File: config.mk
export PLATFORM = ihp-sg13g2
export DESIGN_NAME = dds_wavegen
export DESIGN_NICKNAME = d
export VERILOG_FILES = /design/src/rtl/dds_pkg.sv /design/src/rtl/dds_wavegen_sine_qrom.sv /design/src/rtl/dds_wavegen.sv
export SDC_FILE = /design/constraint.sdc
export NUM_CORES = 1
export LEC_CHECK = 0
export BUFFER_PORTS_ARGS = -buffer_cell sg13g2_buf_2
export CORE_AREA = 18 18 88 143
export CTS_CLUSTER_DIAMETER = 150
export DETAILED_ROUTE_END_ITERATION = 10
export DIE_AREA = 0 0 106 161
export PLACE_DENSITY_LB_ADDON = 0.15
export SKIP_CTS_REPAIR_TIMING = 1
export SLEW_MARGIN = 25
export SYNTH_ARGS = -nofsm -noshare
export SYNTH_HDL_FRONTEND = slang
export SYNTH_SLANG_ARGS = --single-unit
File: constraint.sdc
create_clock -name CLOCK_50 -period 2.5 [get_ports CLOCK_50]
set_input_delay 0.75 -clock CLOCK_50 [delete_from_list [all_inputs] [get_ports CLOCK_50]]
set_output_delay 0.75 -clock CLOCK_50 [all_outputs]
set_load 0.1 [all_outputs]
File: src/rtl/dds_pkg.sv
// Shared definitions for the DDS waveform source: wave-select codes,
// mid-scale sample value and default datapath widths.
package dds_pkg;

    localparam int ACC_W_DEF  = 16;
    localparam int DATA_W_DEF = 10;
    localparam int FTW_W_DEF  = 10;

    localparam logic [1:0] WAVE_SAW  = 2'b00;
    localparam logic [1:0] WAVE_TRI  = 2'b01;
    localparam logic [1:0] WAVE_SQR  = 2'b10;
    localparam logic [1:0] WAVE_SINE = 2'b11;

    localparam logic [9:0] MIDSCALE = 10'h200;

endpackage

File: src/rtl/dds_wavegen_sine_qrom.sv
// Quarter-wave sine magnitude table: 256 entries x 9 bits, combinational.
// Entry i holds round(511 * sin(pi/2 * i/255)), so entry 0 is 0 and
// entry 255 is the full-scale 511. The table is filled at elaboration
// by a constant fixed-point Taylor evaluation, so it synthesises as a ROM.
// Only instantiated when DDS_SINE_EN is defined.
module sine_qrom (
    input  logic [7:0] idx,
    output logic [8:0] mag
);

    // Q30 fixed point sine of (pi/2 * i/255), scaled to 0..511 and rounded.
    function automatic logic [8:0] sine_mag(input int i);
        longint x;
        longint x2;
        longint term;
        longint sum;
        longint r;
        x    = (longint'(i) * 64'sd1686629713) / 64'sd255;
        x2   = (x * x) >>> 30;
        term = x;
        sum  = x;
        for (int k = 1; k <= 6; k++) begin
            term = -(((term * x2) >>> 30) / longint'((2 * k) * (2 * k + 1)));
            sum  = sum + term;
        end
        r = (sum * 64'sd511 + (64'sd1 <<< 29)) >>> 30;
        if (r > 64'sd511) r = 64'sd511;
        if (r < 64'sd0)   r = 64'sd0;
        return r[8:0];
    endfunction

    logic [8:0] rom [256];

    for (genvar g = 0; g < 256; g++) begin : g_rom
        assign rom[g] = sine_mag(g);
    end

    assign mag = rom[idx];

endmodule

File: src/rtl/dds_wavegen.sv
// DDS waveform source: phase accumulator advanced by a tuning word on each
// sample tick, then mapped to saw / triangle / square / sine. Produces a
// held DATA_W sample and a one-cycle load strobe two cycles after tick.
// Optional feature macro: DDS_SINE_EN (sine on wave_sel=11 from a
// quarter-wave ROM; otherwise wave_sel=11 gives constant mid-scale).
// On the board, tick comes from clktick_16, ftw from SW, and
// data_out/load feed pwm and spi2dac.
module dds_wavegen
    import dds_pkg::*;
#(
    parameter int ACC_W  = ACC_W_DEF,
    parameter int DATA_W = DATA_W_DEF,
    parameter int FTW_W  = FTW_W_DEF
) (
    input  logic              CLOCK_50,
    input  logic              RESET,
    input  logic              tick,
    input  logic [FTW_W-1:0]  ftw,
    input  logic [1:0]        wave_sel,
    input  logic              phase_clr,
    output logic [DATA_W-1:0] data_out,
    output logic              load
);

    localparam logic [DATA_W-1:0] MID = DATA_W'(MIDSCALE);

    // Mid-scale offset by a signed-less magnitude; 0x200 +/- 511 never wraps.
    function automatic logic [DATA_W-1:0] sine_fold(input logic neg_half,
                                                    input logic [8:0] m);
        return neg_half ? (MID - DATA_W'(m)) : (MID + DATA_W'(m));
    endfunction

    logic [ACC_W-1:0]  acc_p1;
    logic [1:0]        sel_p1;
    logic              vld_p1;
    logic [DATA_W-1:0] phase_p1;
    logic [DATA_W-1:0] wave_p1;

    // Stage 1: phase accumulate (clear wins over tick), capture shape select.
    always_ff @(posedge CLOCK_50 or posedge RESET) begin
        if (RESET) begin
            acc_p1 <= '0;
            sel_p1 <= WAVE_SAW;
            vld_p1 <= 1'b0;
        end else begin
            if (phase_clr) begin
                acc_p1 <= '0;
            end else if (tick) begin
                acc_p1 <= acc_p1 + ACC_W'(ftw);
            end
            if (tick) begin
                sel_p1 <= wave_sel;
            end
            vld_p1 <= tick;
        end
    end

    assign phase_p1 = acc_p1[ACC_W-1 -: DATA_W];

`ifdef DDS_SINE_EN
    logic [7:0] sine_idx;
    logic [8:0] sine_m;

    // Second quadrant of each half-cycle reads the table backwards.
    assign sine_idx = phase_p1[DATA_W-2] ? ~phase_p1[DATA_W-3 -: 8]
                                         :  phase_p1[DATA_W-3 -: 8];

    sine_qrom u_sine_qrom (
        .idx (sine_idx),
        .mag (sine_m)
    );
`endif

    // Stage 2 shaping: map the top phase bits to the selected waveform.
    always_comb begin
        wave_p1 = MID;
        case (sel_p1)
            WAVE_SAW: wave_p1 = phase_p1;
            WAVE_TRI: wave_p1 = phase_p1[DATA_W-1]
                                ? {~phase_p1[DATA_W-2:0], 1'b0}
                                : { phase_p1[DATA_W-2:0], 1'b0};
            WAVE_SQR: wave_p1 = phase_p1[DATA_W-1] ? '0 : '1;
            WAVE_SINE: begin
`ifdef DDS_SINE_EN
                wave_p1 = sine_fold(phase_p1[DATA_W-1], sine_m);
`else
                wave_p1 = MID;
`endif
            end
            default: wave_p1 = MID;
        endcase
    end

    // Stage 2 register: hold the sample between loads, strobe load once.
    always_ff @(posedge CLOCK_50 or posedge RESET) begin
        if (RESET) begin
            data_out <= MID;
            load     <= 1'b0;
        end else begin
            load <= vld_p1;
            if (vld_p1) begin
                data_out <= wave_p1;
            end
        end
    end

endmodule

==> impl_results.md <==
* Clock Sink Count at 30
* WL/cell at 21.7 µm
* XOR/XNOR Fraction of Synth Area at 12.3%
* Slowest stage cell on the critical path: and3_1
* Run status: complete, no violations
* # setup viols final at 0
* CP required at 2.60 ns
* Syn Inst Count at 208
* Slew @ Worst Pin at 0.257 ns
* N_diodes at 0
* Critical path fanouts, max at 6
* Via density at 5.64
* Hold Slack at 0.309 ns
* Leakage at 0.308 µW
* Max-fanout violation count at 0
* Post-synthesis compound-gate area fraction at 10.3%
* Fin cells at 248
* IO Pins at 27
* Die ar. at 17,100 µm²
* Primary FF master, synth: dfrbpq_1
* Setup TNS at 0 ns
* Largest net degree at the start of global routing at 9
* Nets@finish at 264
* Height of the die at 161 µm
* Count leader, synth: dfrbpq_1
* Worst EP arrival at 2.16 ns
* Wl on Metal2 at 3270 µm
* Fill cell count at 544
* Mapped Area at 3300 µm²
* Vias at 1,399
* Most frequent cells after synthesis: dfrbpq_1 (30), nor2_1 (28), o21ai_1 (26)
* Setup crit end kind: flip-flop
* Post-detail-place hpwl at 4250 µm
* Number of tapcells at 0
* RSZ-0062 raised after global routing: false
* Post-synthesis sequential element count at 30
* Slowest stage delay, CP at 0.26 ns
* Post-synthesis simple-gate area fraction at 22.4%
* Row cnt at 32
* Placed cells at 237
* Design Power at 1280 µW
* Max Slew Vio Count at 0
* Final hold viol count at 0
* Largest family of logic cells by synthesized area: simple AND/OR/NAND/NOR gates
* Mapped Nets at 224
* Crit Path Category: in2reg
* Setup WS pre-CTS at 0.222 ns
* Syn. warnings at 1
* Initial antenna violation count at 0
* Final WS setup at 0.445 ns
* Number of global-route vias before repair at 1,440
* CTS tree: done
* Initial core utilization at 39.2%
* Share of cells above drive strength 1 at 15.3%
* Setup crit start kind: input port
* Root Buffer: buf_4
* Number of max-cap violations at 0
* CTS Buf Count at 9
* Max clock buf depth at 2
* Antenna viol nets, final at 0
* Placer congestion estimate at 0.459
* Synth cell types at 27
* Clock skew at 0.00464 ns
* Tot GR Track Use at 4.86%
* Mux contribution to synthesized area at 6.60%
* Worst path most repeated cell: nor3_2
* Avg Cell Area, Syn at 15.8 µm²
* Top cells by area in the synthesized netlist: dfrbpq_1 (45%), o21ai_1 (7.2%), mux2_1 (6.6%), nor2_1 (6.2%), xnor2_1 (6.2%)
* Clock H-tree levels at 3
* Hold Path Origin: data_out[9]$_DFFE_PP1P_
* Period utilisation layout at 82.2%
* Critical path launch point: ftw[0]
* Pwr dens at 349 nW/µm²
* DR WL Metal3 at 2010 µm
* DRC errors left at 0
* Area Overhead vs Synth at 11.6%
* Buf/Inv on CP at 1
* Core Region at 8420 µm²
* Port buffer count at 26
* First-pass GRT wire length at 8970 µm
* DRT iter0 DRCs at 85
* Top cell type's share of synthesized area at 44.6%
* Metal4 wire len at 96 µm
* Worst hold path type: reg2reg
* Clock Latency Late Sink at 0.22 ns
* Grt ovf at 0
* Post-synth top area cell: dfrbpq_1
* RR Startpoint: acc_p1[0]$_DFFE_PP0P_
* Worst rel slew slack at 89.8%
* Post-synthesis sequential area ratio at 44.6%
* Die width at 106 µm
* Maximum vdd drop at 0.00143 V
* First-pass detailed-route iteration total at 4
* Clk slew on worst S/H paths at 0.04 ns
* Max Fclk at 487 MHz
* Minimum clock period at 2.05 ns
* CP top delay family: simple AND/OR/NAND/NOR gates
* CP cell instances: buf_2 -> a21o_1 -> a221oi_1 -> o21ai_1 -> and3_1 -> nor3_2 -> nor3_2 -> nand4_1 -> xor2_1 -> nor2_1
* Final wirelength at 5370 µm
## layout by cell type, fill, tap and decap left out, types with 3 or more instances in the layout
cell type / synthesis / final
and2_1: 7 / 7
nor3_1: 3 / 3
inv_1: 6 / 8
buf_1: 8 / 13
buf_4: 0 / 9
nand3_1: 5 / 5
dfrbpq_1: 30 / 30
o21ai_1: 26 / 26
nand2b_1: 5 / 5
xnor2_1: 14 / 14
a21oi_1: 6 / 6
nand2_1: 24 / 24
nor3_2: 3 / 3
mux2_1: 12 / 12
xor2_1: 14 / 14
buf_2: 1 / 26
nor2_1: 28 / 28
## logic make-up after synthesis
| family | after synthesis |
|---|---|
| XOR/XNOR | 28 |
| multiplexers | 12 |
| AO/OA/AOI/OAI | 36 |
| buffers and inverters | 16 |
| flip-flops | 30 |
| AND/OR/NAND/NOR | 86 |
## state kept, by name (all words and copies together), names as in the netlist
name      cells
acc_p1       16
vld_p1        1
data_out     10
sel_p1        2
load          1
## worst reg2reg max path: cells and delay by family, from the launching register on
family	cells	stage delay (ns)
flops	1	0.22
xor+xnor	1	0.13
simple gates	5	0.78
compound gates	3	0.45
## power breakdown
part           total, µW  internal [µW]  switching [µW]
Sequential           746            717            29.2
Clock                246            134             113
Combinational        292           99.0             193
Total               1280            949             335
## final timing paths
check | depth (start not counted) | slack (ns) | end
worst max-delay path | 10 | 0.45 | acc_p1[14]$_DFFE_PP0P_
worst min-delay path | 2 | 0.31 | data_out[9]$_DFFE_PP1P_
worst max register to register | 9 | 0.80 | acc_p1[14]$_DFFE_PP0P_
worst min register to register | 2 | 0.31 | data_out[9]$_DFFE_PP1P_
max in group asynchronous | 4 | 1.25 | data_out[0]$_DFFE_PP0P_
min in group asynchronous | 2 | 0.77 | acc_p1[13]$_DFFE_PP0P_
## routing by layer
layer	GRT usage, %	part of all wire (%)	vias to the layer above
Metal5	0	0	-
Metal4	0	1.8	0
Metal1	-	-	802
Metal2	14.0	61	580
Metal3	6.24	37	17
## layout make-up
cell class | count | area, µm² | area share, %
clock buffer | 9 | 131 | 3.55
sequential | 30 | 1470 | 40.0
timing repair buffer | 39 | 330 | 8.98
multi-input combinational | 162 | 1700 | 46.3
inverter | 6 | 32.7 | 0.888
clock inverter | 2 | 10.9 | 0.296
## metrics by stage
step,area (µm²),utilization (%)
6_report,3680,43.7
2_1_floorplan,3300,-
4_1_cts,3680,43.7
3_3_place_gp,3540,42.0
5_1_grt,3680,43.7
3_5_place_dp,3540,42.0
Power figures use the tool's default switching activity.
